## config.mk

```make
export PLATFORM = ihp-sg13g2
export DESIGN_NAME = disp_msg_arbiter
export DESIGN_NICKNAME = d
export VERILOG_FILES = /design/src/rtl/disp_pkg.sv /design/src/rtl/prio_enc.sv /design/src/rtl/disp_msg_arbiter.sv
export SDC_FILE = /design/constraint.sdc
export NUM_CORES = 1
export LEC_CHECK = 0
export BUFFER_PORTS_ARGS = -buffer_cell sg13g2_buf_4
export CORE_AREA = 22 22 150 153
export DETAILED_ROUTE_END_ITERATION = 10
export DIE_AREA = 0 0 172 175
export SLEW_MARGIN = 20
export SYNTH_ARGS = -nofsm -noshare
export SYNTH_HDL_FRONTEND = slang
export SYNTH_SLANG_ARGS = --single-unit
```

## constraint.sdc

```tcl
create_clock -name clk -period 1.8 [get_ports clk]
set_input_delay 0 -clock clk [delete_from_list [all_inputs] [get_ports clk]]
set_output_delay 0 -clock clk [all_outputs]
set_load 0.005 [all_outputs]
```

## src/rtl/disp_pkg.sv

```systemverilog
// Shared definitions for the display message arbiter: message codes and FSM states.
package disp_pkg;

    localparam logic [1:0] MSG_NUM = 2'b00;
    localparam logic [1:0] MSG_OP  = 2'b01;
    localparam logic [1:0] MSG_VAL = 2'b10;
    localparam logic [1:0] MSG_ERR = 2'b11;

    typedef enum logic [1:0] {
        StIdle = 2'b00,
        StLoad = 2'b01,
        StHold = 2'b10
    } state_e;

endpackage

```

## src/rtl/prio_enc.sv

```systemverilog
// Lowest-index-wins priority encoder over the request vector.
module prio_enc #(
    parameter int unsigned NREQ = 3,
    parameter int unsigned IDXW = 2
) (
    input  logic [NREQ-1:0] req,
    output logic            valid,
    output logic [IDXW-1:0] idx
);

    always_comb begin
        valid = |req;
        idx   = '0;
        // Scan from the top so the lowest set index is the one left standing.
        for (int i = int'(NREQ) - 1; i >= 0; i--) begin
            if (req[i]) begin
                idx = IDXW'(i);
            end
        end
    end

endmodule

```

## src/rtl/disp_msg_arbiter.sv

```systemverilog
// Fixed-priority arbiter sharing the seven-segment decoder write port among requesters,
// with a minimum on-screen hold time and optional preemption by requester 0.
module disp_msg_arbiter
    import disp_pkg::*;
#(
    parameter int unsigned NREQ        = 3,
    parameter int unsigned HOLD_CYCLES = 50_000_000,
    parameter bit          PREEMPT0    = 1'b1,
    localparam int unsigned IDXW       = (NREQ > 1) ? $clog2(NREQ) : 1,
    localparam int unsigned CNTW       = (HOLD_CYCLES > 1) ? $clog2(HOLD_CYCLES) : 1
) (
    input  logic              clk,
    input  logic              rst_n,
    input  logic [NREQ-1:0]   req,
    output logic [NREQ-1:0]   ack,
    input  logic [2*NREQ-1:0] req_msg,
    input  logic [8*NREQ-1:0] req_bin,
    input  logic [NREQ-1:0]   req_sgn,
    input  logic [2*NREQ-1:0] req_dot,
    output logic [7:0]        bin,
    output logic              wr_enable,
    output logic              led0_sel,
    output logic [1:0]        msg,
    output logic              sgn,
    output logic [1:0]        dot,
    output logic              busy,
    output logic [IDXW-1:0]   owner
);

    state_e            state_q, state_d;
    logic [CNTW-1:0]   cnt_q, cnt_d;
    logic              grant;
    logic              enc_valid;
    logic [IDXW-1:0]   enc_idx;

    logic [7:0]        bin_q;
    logic [1:0]        msg_q;
    logic              sgn_q;
    logic [1:0]        dot_q;
    logic              wr_q;
    logic              busy_q;
    logic [NREQ-1:0]   ack_q;
    logic [IDXW-1:0]   owner_q;

    prio_enc #(
        .NREQ (NREQ),
        .IDXW (IDXW)
    ) u_prio_enc (
        .req   (req),
        .valid (enc_valid),
        .idx   (enc_idx)
    );

    always_comb begin
        state_d = state_q;
        cnt_d   = cnt_q;
        grant   = 1'b0;
        case (state_q)
            StIdle: begin
                if (enc_valid) begin
                    grant   = 1'b1;
                    state_d = StLoad;
                end
            end
            StLoad: begin
                cnt_d   = CNTW'(HOLD_CYCLES - 1);
                state_d = StHold;
            end
            StHold: begin
                // Preemption wins even on the last hold cycle; req[0] makes enc_idx zero.
                if (PREEMPT0 && req[0] && (owner_q != '0)) begin
                    grant   = 1'b1;
                    state_d = StLoad;
                end else if (cnt_q == '0) begin
                    state_d = StIdle;
                end else begin
                    cnt_d = cnt_q - CNTW'(1);
                end
            end
            default: state_d = StIdle;
        endcase
    end

    always_ff @(posedge clk or negedge rst_n) begin
        if (!rst_n) begin
            state_q <= StIdle;
            cnt_q   <= '0;
            bin_q   <= '0;
            msg_q   <= MSG_NUM;
            sgn_q   <= 1'b0;
            dot_q   <= '0;
            wr_q    <= 1'b0;
            busy_q  <= 1'b0;
            ack_q   <= '0;
            owner_q <= '0;
        end else begin
            state_q <= state_d;
            cnt_q   <= cnt_d;
            wr_q    <= grant;
            busy_q  <= (state_d != StIdle);
            ack_q   <= grant ? (NREQ'(1) << enc_idx) : '0;
            if (grant) begin
                owner_q <= enc_idx;
                bin_q   <= req_bin[8*enc_idx +: 8];
                msg_q   <= req_msg[2*enc_idx +: 2];
                sgn_q   <= req_sgn[enc_idx];
                dot_q   <= req_dot[2*enc_idx +: 2];
            end
        end
    end

    assign bin       = bin_q;
    assign msg       = msg_q;
    assign sgn       = sgn_q;
    assign dot       = dot_q;
    assign wr_enable = wr_q;
    assign led0_sel  = wr_q;
    assign busy      = busy_q;
    assign ack       = ack_q;
    assign owner     = owner_q;

endmodule

```

; ---- Word-level counts from Yosys, hierarchy flattened
; Index checks and enable logic that the tools add are counted.
[op_classes]
reduce_logical = 8
n_addsub = 1
n_bitwise = 0
muxes = 16
n_shift = 4
order_cmp = 1
mul = 0
eq_ne = 4
div_mod_pow = 0
[op_table]
columns = operator, n
row1 = 2-to-1 mux 26 bit, 2
row2 = one-hot mux 26 bit (2 select lines), 1
row3 = logical NOT 26 bit, 1
row4 = subtractor 26 x 1 -> 26 bit (second input constant), 1
row5 = variable part select 24 x 6 -> 8 bit, 1
row6 = 2-to-1 mux 2 bit, 6
row7 = variable part select 6 x 4 -> 2 bit, 2
row8 = one-hot mux 2 bit (3 select lines), 1
row9 = nonzero test 2 bit, 3
row10 = != test 2 bit (second input constant), 2
row11 = < comparator 2 x 3 -> 1 bit (second input constant), 1
row12 = 2-to-1 mux 1 bit, 3
row13 = 2-to-1 mux 3 bit, 1
row14 = AND reduction 3 bit, 1
row15 = OR reduction 3 bit, 1
row16 = << shifter 1 x 2 -> 3 bit (first input constant), 1
row17 = binary-select mux 1 bit (select 2 bit), 1
row18 = == test 2 x 1 -> 1 bit (second input constant), 1
row19 = == test 2 bit (second input constant), 1
row20 = logical NOT 2 bit, 1
row21 = one-hot mux 1 bit (2 select lines), 1
row22 = logical AND 1 bit, 1
[totals]
word_cells = 44
ramBits = 0
output_inout_bits = 21
latchBits = 0
reg_bits = 48
rom_bits = 0
input_bits = 44
n_memories = 0

; ---- Logic depth before layout (Yosys ltp)
; Gate-level depths: netlist of run 1.
[depth]
word_depth = 5
ltp_mapped = 8
depth_no_buf = 6

; ---- Hierarchy
; A second synthesis of run 1 with hierarchy kept.
[hier_totals]
cells_unflattened = 289
area_unflattened_um2 = 4851.2
[by_module_without_submodules]
columns = module, instances, seq_area_each_um2, cells_each, area_per_inst_um2
row1 = disp_msg_arbiter, 1, 2302.5, 285, 4813.1
row2 = prio_enc, 1, 0.0, 4, 38.1

; ---- Worst setup path before layout of run 1
; Ideal clock, no wire load.
[synth_path]
path_kind = register to register
start = register cnt_q[20]
end = register cnt_q[2]
slack_ns = 0.528
stages_incl_launch_ff = 6
required_ns = 1.682
setup_time_ns = 0.118
path_buffers = 0
arrival_time_ns = 1.154
synth_period_minus_slack_ns = 1.272
path_cell_list = dfrbpq_1 > or4_2 > or4_1 > nor4_2 > nor4_1 > mux2_1
[synth_via]
elab_chain_len = 3
[synth_rtl]
columns = element, line_no
row1 = from (decl), disp_msg_arbiter.sv:31  ; logic [CNTW-1:0] cnt_q, cnt_d;
row2 = from (signal assigned), disp_msg_arbiter.sv:98  ; cnt_q <= cnt_d;
row3 = logical NOT 26 bit, disp_msg_arbiter.sv:74  ; end else if (cnt_q == '0) begin
row4 = != test 2 bit (no line), --
row5 = AND reduction 3 bit (no line), --
; No other way between the ends.
; A chain may end at the register's enable or synchronous reset.

; ---- Final worst setup path of run 1
[layout_path]
start = register cnt_q[15]
end = register cnt_q[24]
[layout_via]
elab_chain_len = 4
word_cells_on_any_way = 7
classes_between = add/sub (1) / eq/ne (1) / mux (3) / reduce/logical (2)
[layout_rtl]
columns = element, line_no
row1 = subtractor 26 x 1 -> 26 bit, disp_msg_arbiter.sv:77  ; cnt_d = cnt_q - CNTW'(1);
row2 = 2-to-1 mux 26 bit, disp_msg_arbiter.sv:74
row3 = 2-to-1 mux 26 bit, disp_msg_arbiter.sv:71  ; if (PREEMPT0 && req[0] && (owner_q != '0)) begin
row4 = one-hot mux 26 bit (2 select lines), disp_msg_arbiter.sv:58  ; case (state_q)
; Several ways; a longest one is shown, not always the timed one. The select of a mux whose other input is x is not followed.

==> flow_metrics.tcl, run 1 <==
set metrics [dict create \
    fin_crit_ns 1.58 \
    io_pins 65 \
    dieArea_mm2 0.0301 \
    critical_path.top_delay_family "simple AND/OR/NAND/NOR gates" \
    place_area_mm2 0.00576 \
    hold_path.class "input port to register" \
    grtUsageTotal_pct 4.59 \
    die_w_um 172 \
    cts_max_path_buffers 2 \
    maxSlewHeadroom_pct 86.4 \
    grt_overflow 0 \
    hold_buffers 2 \
    cp_max_fo 8 \
    yosys_warnings 1 \
    syn_avg_cell_area_um2 16.5 \
    cp.depth 6 \
    die_h_um 175 \
    synthTopCellsByCount "dfrbpq_1, a21oi_1, nand2_1, o21ai_1, mux2_1" \
    grt_pass1_vias 2396 \
    ys_seq_area_share_pct 48.1 \
    start_util_pct 29.2 \
    rows 34 \
    cts_resized 0 \
    drt_first_pass_iters 4 \
    holdPathStages 3 \
    cts_made_buffers 9 \
    cts_tree "done" \
    switching_share_pct 23.6 \
    fmax_mhz 631 \
    nWellTaps 0 \
    rr_startpoint "cnt_q[15]$_DFFE_PN0P_" \
    antenna_cells 0 \
    reg2regPathDepth 6 \
    power_frac_seq_pct 58.5 \
    power_frac_comb_pct 29.0 \
    power_leakage_uw 0.689 \
    area_growth_pct 24.0 \
    worst_clock_skew_ns 0.00489 \
    layout.nets 419 \
    drcViolationCount 0 \
    clkTransAtPathRegs_ns 0.05 \
    hold_path.startpoint "req[1]" \
    critical_path_required_ns 1.90 \
    design_area_mm2 0.00593 \
    worstPathCellList "or4_1, nor4_2, nand3_1, a21oi_2, inv_1, o21ai_1" \
    cp-end-kind "register" \
    hpwl_um 8070 \
    switching_power_uw 764 \
    drv_fanout 0 \
    ys_ff_latch 47 \
    syn_inst 290 \
    io_buffers 64 \
    hold_slack_ns 0.0322 \
    status "finished clean" \
    synth.lib_cells_used.distinct 31 \
    p_per_area_mw_per_mm2 547 \
    clockPowerShare_pct 12.4 \
    synth_most_common_cell "dfrbpq_1" \
    grt_setup_unrepaired "false" \
    postRouteWirelength_um 9850 \
    clkLatencyLatePin_ns 0.23 \
    setup_viol 0 \
    slowest_stage "nand3_1" \
    core_mm2 0.0164 \
    criticalPathCategory "register to register" \
    grt_pass1_wl_um 15500 \
    ant_nets 0 \
    cp.arrival_ns 1.68 \
    cap_violations 0 \
    worst-path-buf-inv 1 \
    drv_slew 0 \
    grt_max_degree 9 \
    crit_start "cnt_q[15]$_DFFE_PN0P_" \
    wl_per_cell_um 26.3 \
    cts_sinks 47 \
    hold_viol 0 \
    initialDrtViolationCount 66 \
    vdd_drop_max_uv 5720 \
    syn_area_mm2 0.00478 \
    antenna_found_initial 0 \
    synth_top_area_share_pct 48.1 \
    finalCritPeriodShare_pct 88.0 \
    intPower_uw 2480 \
    synthFlopType "dfrbpq_1" \
    critPathMaxStageDelay_ns 0.34 \
    clock-root-buffer "buf_4" \
    tns_ns 0 \
    drive_gt1_share_pct 23.5 \
    syn-num-nets 334 \
    synth_area_leader_cell "dfrbpq_1" \
    synthTopCellsByArea "dfrbpq_1, mux2_1, a21oi_1" \
    post_drt_via_cell_ratio 6.01 \
    cp-start-kind "register" \
    htreeDepth 3 \
    gp_congestion 0.604 \
    vias 2246 \
    tightestPinTransition_ns 0.340 \
    cts_post_setup_buffers_inserted 0 \
]
path summary, 6_finish.rpt:
check,slack (ns),endpoint
setup / recovery,0.22,cnt_q[24]$_DFFE_PN0P_
hold / removal,0.03,ack[2]$_DFF_PN0_
setup reg to reg,0.22,cnt_q[24]$_DFFE_PN0P_
hold reg to reg,0.29,cnt_q[17]$_DFFE_PN0P_
max in group asynchronous,0.97,cnt_q[17]$_DFFE_PN0P_
min in group asynchronous,0.35,bin[7]$_DFFE_PN0P_
sequential cells by signal (all words and copies together), names as in the netlist:
register and count:
sgn 1, state_q 1, owner 2, cnt_q 26
bin 8, busy 1, ack 3, led0_sel 1
dot 2, msg 2
power by group through the flow:
stage               combinational (uW)  sequential (uW)  clock [uW]
floorplan                          506             1880           0
global placement                   939             1920           0
detailed placement                 955             1920           0
CTS                                958             1910         424
global route                      1030             1930         461
finish                             942             1900         404
layout make-up:
| cell class | count | area, um2 |
|---|---|---|
| multi-input cells | 212 | 2280 |
| clock inverters | 1 | 5.44 |
| inverters | 18 | 98.0 |
| flip-flops and latches | 47 | 2300 |
| fillers | 1040 | 10500 |
| clock buffers | 9 | 131 |
| repair buffers | 87 | 1120 |
stage by stage:
| stage | util (%) | total power, uW | worst slack (ns) | cells |
|---|---|---|---|---|
| after floorplan | - | 2380 | 0.528 | 290 |
| after global placement | 35.1 | 2860 | 0.327 | 362 |
| after detailed placement | 35.1 | 2870 | 0.276 | 362 |
| after CTS | 36.2 | 3290 | 0.250 | 374 |
| after global routing | 36.2 | 3420 | 0.115 | 374 |
| final | 36.2 | 3240 | 0.216 | 374 |
tightest hold or removal path: cells and delay by family:
family                 cells  cell delay, ns
buffers and inverters      1            0.07
and+or+nand+nor            2            0.16
layer usage:
layer   wire (um)  part of all wire (%)  GRT usage, %  vias up
Metal2       4630                    47          10.1     1001
Metal4        110                   1.1             0        0
Metal1          -                     -             -     1220
Metal3       5110                    52          8.37       25
Metal5          0                     0             0        -
placed cells by master (no fill, tap or decap), drive strengths merged, types with 4 or more instances in the layout:
master,count
a21oi,27
nand4,4
mux2,24
nor4,10
nand3,8
or4,5
a21o,8
o21ai,25
nand2b,7
or2,4
nor2,16
nor2b,20
nor3,12
nand2,25
inv,19
buf,94
dfrbpq,47
and2,7
cells by family after synthesis:
kind of cell | after synthesis | synth area share [%]
muxes | 24 | 9.10
and+or+nand+nor | 124 | 25.4
buffers and inverters | 31 | 4.25
AOI/OAI and AO/OA | 64 | 13.2
DFF | 47 | 48.1
Power figures use the tool's default switching activity.
==> run 2: changes to the inputs <==
--- a/config.mk
+++ b/config.mk
@@ -9,6 +9,7 @@
 export CORE_AREA = 22 22 150 153
 export DETAILED_ROUTE_END_ITERATION = 10
 export DIE_AREA = 0 0 172 175
+export HOLD_SLACK_MARGIN = 0.05
 export SLEW_MARGIN = 20
 export SYNTH_ARGS = -nofsm -noshare
 export SYNTH_HDL_FRONTEND = slang
==> flow_metrics.tcl, run 2 (synthesis results as in run 1) <==
set metrics [dict create \
    nWellTaps 0 \
    drcViolationCount 0 \
    hold_viol 0 \
    grt_pass1_vias 2467 \
    drv_fanout 0 \
    power_leakage_uw 0.684 \
    initialDrtViolationCount 75 \
    layout_commonest_cell "buf_4" \
    cp-start-kind "register" \
    pre_cts_slack_ns 0.276 \
    clkLatencyLatePin_ns 0.23 \
    largest_register "cnt_q" \
    antenna_cells 0 \
    io_pins 65 \
    grt_pass1_wl_um 15900 \
    worstPathCellList "or4_1, nor4_2, nand3_1, a21oi_2, inv_1, o21ai_1" \
    postRouteWirelength_um 9980 \
    worst_clock_skew_ns 0.00546 \
    cts_made_buffers 9 \
    critPathMaxStageDelay_ns 0.34 \
    worst-path-buf-inv 1 \
    cp_max_fo 8 \
    grt_overflow 0 \
    p_per_area_mw_per_mm2 533 \
    reg2regPathDepth 6 \
    drv_slew 0 \
    place_area_mm2 0.00576 \
    io_buffers 64 \
    wl_per_cell_um 25.9 \
    layout.nets 430 \
    post_drt_via_cell_ratio 5.96 \
    cts_max_path_buffers 2 \
    grt_max_degree 9 \
    wl_metal4_um 130 \
    cp.arrival_ns 1.69 \
    critical_path.top_delay_family "simple AND/OR/NAND/NOR gates" \
    rows 34 \
    design_area_mm2 0.00611 \
    hold_slack_ns 0.0556 \
    cts_sinks 47 \
    ant_nets 0 \
    drt_first_pass_iters 4 \
    htreeDepth 3 \
    hold_path.class "input port to register" \
    maxSlewHeadroom_pct 86.2 \
    cp-end-kind "register" \
    grtUsageTotal_pct 4.69 \
    fin_cells 385 \
    holdPathStages 4 \
    drive_gt1_share_pct 22.9 \
    wl_metal3_um 5120 \
    cp.depth 6 \
    cap_violations 0 \
    fin_crit_ns 1.58 \
    core_mm2 0.0164 \
    slowest_stage "nand3_1" \
    die_h_um 175 \
    area_growth_pct 27.8 \
    vdd_drop_max_uv 5720 \
    wl_metal2_um 4720 \
    clkTransAtPathRegs_ns 0.05 \
    critical_path_required_ns 1.90 \
    hpwl_um 8070 \
    setup_ws_ns 0.217 \
    criticalPathCategory "register to register" \
    gp_congestion 0.604 \
    tns_ns 0 \
    setup_viol 0 \
    antenna_found_initial 0 \
    clock-root-buffer "buf_4" \
    finalCritPeriodShare_pct 88.0 \
    largest_reg_flops 26 \
    final_cell_mix "buf_4, dfrbpq_1, a21oi_1" \
    start_util_pct 29.2 \
    status "finished clean" \
    dieArea_mm2 0.0301 \
    dp_cells 362 \
    tightestPinTransition_ns 0.346 \
    cts_resized 0 \
    grt_setup_unrepaired "false" \
    cts_tree "done" \
    die_w_um 172 \
    fmax_mhz 632 \
    vias 2295 \
]
==> run 2: cell types whose count changed in the layout (fill, tap and decap cells not counted), sizes merged <==
cell | before | now
dlygate4sd3 | 2 | 13
==> run 2: through the flow <==
| step | power [uW] | utilization [%] |
|---|---|---|
| after floorplan | 2380 | - |
| after global placement | 2860 | 35.1 |
| final | 3260 | 37.3 |
| after global routing | 3440 | 37.3 |
| after detailed placement | 2870 | 35.1 |
| after CTS | 3300 | 37.3 |
==> run 2: worst paths after layout <==
path / startpoint / end / slack (ns)
max: cnt_q[15]$_DFFE_PN0P_ / cnt_q[24]$_DFFE_PN0P_ / 0.22
min: req_bin[21] / bin[5]$_DFFE_PN0P_ / 0.06
max reg2reg: cnt_q[15]$_DFFE_PN0P_ / cnt_q[24]$_DFFE_PN0P_ / 0.22
min reg2reg: cnt_q[17]$_DFFE_PN0P_ / cnt_q[17]$_DFFE_PN0P_ / 0.28
max in group asynchronous: rst_n / cnt_q[17]$_DFFE_PN0P_ / 0.97
min in group asynchronous: rst_n / bin[7]$_DFFE_PN0P_ / 0.35
==> run 2: metal layers <==
metal | global-route usage (%) | share of wire (%)
Metal3 | 8.51 | 51
Metal5 | 0 | 0.010
Metal2 | 10.4 | 47
Metal4 | 0 | 1.3
==> run 2: layout make-up <==
| class | count | area, um2 |
|---|---|---|
| clock buffers | 9 | 131 |
| clock inverters | 1 | 5.44 |
| fillers | 1019 | 10300 |
| inverters | 18 | 98.0 |
| multi-input cells | 212 | 2280 |
| flip-flops and latches | 47 | 2300 |
| repair buffers | 98 | 1300 |
==> run 2: worst reg2reg max path, stage by stage, from the launching register on <==
cell and delay (ns):
dfrbpq_1 0.22, or4_1 0.29, nor4_2 0.24, nand3_1 0.34, a21oi_2 0.20, inv_1 0.08, o21ai_1 0.09
==> run 2: repair_timing <==
| action | in CTS | in global routing |
|---|---|---|
| hold buffers | 13 | 0 |
| hold endpoints to repair | 13 | 0 |
| setup buffers | 0 | 0 |
==> run 2: power by group <==
group	switching, uW	total (uW)	internal (uW)
logic	405	954	550
clock network	220	406	185
registers	141	1900	1760
==> run 3: changes to the inputs <==
--- a/config.mk
+++ b/config.mk
@@ -6,10 +6,11 @@
 export NUM_CORES = 1
 export LEC_CHECK = 0
 export BUFFER_PORTS_ARGS = -buffer_cell sg13g2_buf_4
-export CORE_AREA = 22 22 150 153
+export CORE_AREA = 22 22 127 130
 export DETAILED_ROUTE_END_ITERATION = 10
-export DIE_AREA = 0 0 172 175
+export DIE_AREA = 0 0 149 152
 export HOLD_SLACK_MARGIN = 0.05
+export PLACE_DENSITY = 0.67
 export SLEW_MARGIN = 20
 export SYNTH_ARGS = -nofsm -noshare
 export SYNTH_HDL_FRONTEND = slang
==> flow_metrics.tcl, run 3 (synthesis results as in run 1) <==
set metrics [dict create \
    status "finished clean" \
    antenna_cells 0 \
    holdPathStages 4 \
    initialDrtViolationCount 89 \
    p_per_area_mw_per_mm2 530 \
    hold_path.class "input port to register" \
    reg2reg_slack_ns 0.30 \
    grt_setup_unrepaired "false" \
    clkLatencyLatePin_ns 0.22 \
    nWellTaps 0 \
    power_uw 3250 \
    fmax_mhz 666 \
    finalCritPeriodShare_pct 83.4 \
    criticalPathCategory "register to register" \
    start_util_pct 43.2 \
    cts_tree "done" \
    io_buffers 64 \
    clock-root-buffer "buf_4" \
    die_h_um 152 \
    post_drt_via_cell_ratio 6.01 \
    cap_violations 0 \
    crit_start "cnt_q[14]$_DFFE_PN0P_" \
    postRouteWirelength_um 9670 \
    drv_slew 0 \
    cp_max_fo 8 \
    drive_gt1_share_pct 22.5 \
    cts_sinks 47 \
    hpwl_um 7680 \
    grt_max_degree 9 \
    gp_congestion 0.577 \
    cp.arrival_ns 1.60 \
    dieArea_mm2 0.0226 \
    grtUsageTotal_pct 6.06 \
    layout.nets 432 \
    tightestPinTransition_ns 0.342 \
    maxSlewHeadroom_pct 86.3 \
    die_w_um 149 \
    grt_overflow 0 \
    area_growth_pct 28.0 \
    final_cell_mix "buf_4, dfrbpq_1, a21oi_1" \
    drt_first_pass_iters 4 \
    critical_path_required_ns 1.90 \
    fill_cells 603 \
    fin_crit_ns 1.50 \
    reg2regPathDepth 6 \
    vias 2326 \
    clkTransAtPathRegs_ns 0.04 \
    grt_pass1_wl_um 15500 \
    rows 28 \
    place_area_mm2 0.00578 \
    critPathCapture "cnt_q[24]$_DFFE_PN0P_" \
    vdd_drop_max_uv 4010 \
    hold_viol 0 \
    io_pins 65 \
    worst_clock_skew_ns 0.00428 \
    cp-start-kind "register" \
    cts_post_setup_buffers_inserted 0 \
    cp-end-kind "register" \
    core_mm2 0.0111 \
    rr_startpoint "cnt_q[14]$_DFFE_PN0P_" \
    power_leakage_uw 0.350 \
    grt_pass1_vias 2482 \
    r2r-end "cnt_q[24]$_DFFE_PN0P_" \
    antenna_found_initial 0 \
    hold_path.startpoint "req_bin[22]" \
    wl_per_cell_um 25.0 \
    cts_made_buffers 9 \
    cts_max_path_buffers 2 \
    largest_reg_flops 26 \
    layout_commonest_cell "buf_4" \
    tns_ns 0 \
    ant_nets 0 \
    htreeDepth 3 \
    largest_register "cnt_q" \
    design_area_mm2 0.00613 \
    post-route-util_pct 55.3 \
    drcViolationCount 0 \
    setup_viol 0 \
    drv_fanout 0 \
]
## run 3: cell count changes in the layout (fill, tap and decap cells not counted), sizes merged
| cell | change |
|---|---|
| buf | +2 |
## run 3: how the worst min path moves through the flow
| stage | slack, ns | endpoint |
|---|---|---|
| final | 0.06 | bin[6]$_DFFE_PN0P_ |
| after global routing | 0.06 | bin[6]$_DFFE_PN0P_ |
| after CTS | 0.05 | bin[6]$_DFFE_PN0P_ |
| after detailed placement | 0.18 | ack[0]$_DFF_PN0_ |
| after global placement | 0.18 | ack[0]$_DFF_PN0_ |
| after floorplan | 0.09 | ack[0]$_DFF_PN0_ |
## run 3: cell type report
class                           instances  area (um2)  area share [%]
Multi-Input combinational cell        212        2280            37.2
Clock inverter                          1        5.44          0.0889
Inverter                               18        98.0            1.60
Timing Repair Buffer                  100        1310            21.4
Sequential cell                        47        2300            37.6
Clock buffer                            9         131            2.13
## run 3: per-layer routing
layer / vias to the layer above / global-route usage [%] / part of all wire, % / wire length (um)
Metal5: - / 0 / 0.38 / 37
Metal4: 2 / 0 / 2.2 / 210
Metal3: 27 / 10.6 / 49 / 4780
Metal2: 1052 / 13.9 / 48 / 4640
Metal1: 1245 / - / - / -
## run 3: through the flow
step / hold WS [ns] / setup WS (ns) / cells
6_report: 0.0612 / 0.298 / 387
5_1_grt: 0.0562 / 0.167 / 387
4_1_cts: 0.0501 / 0.290 / 387
3_5_place_dp: 0.177 / 0.300 / 364
3_3_place_gp: 0.176 / 0.348 / 364
2_1_floorplan: 0.0865 / 0.528 / 290
## run 3: worst max-delay path, cell delays in order (launching register included)
cell and delay, ns:
dfrbpq_1 0.24, or4_1 0.27, nor4_2 0.23, nand3_1 0.32, a21oi_2 0.19, inv_1 0.07
o21ai_1 0.07
## run 3: what timing repair did
action,in CTS,in global routing
hold buffers,13,0
gates resized for setup,0,0
endpoints found under the hold margin,15,0
## run 3: power by group
part | switching (uW) | internal (uW) | total (uW)
sequential | 135 | 1760 | 1890
clock | 209 | 185 | 394
combinational | 407 | 553 | 961
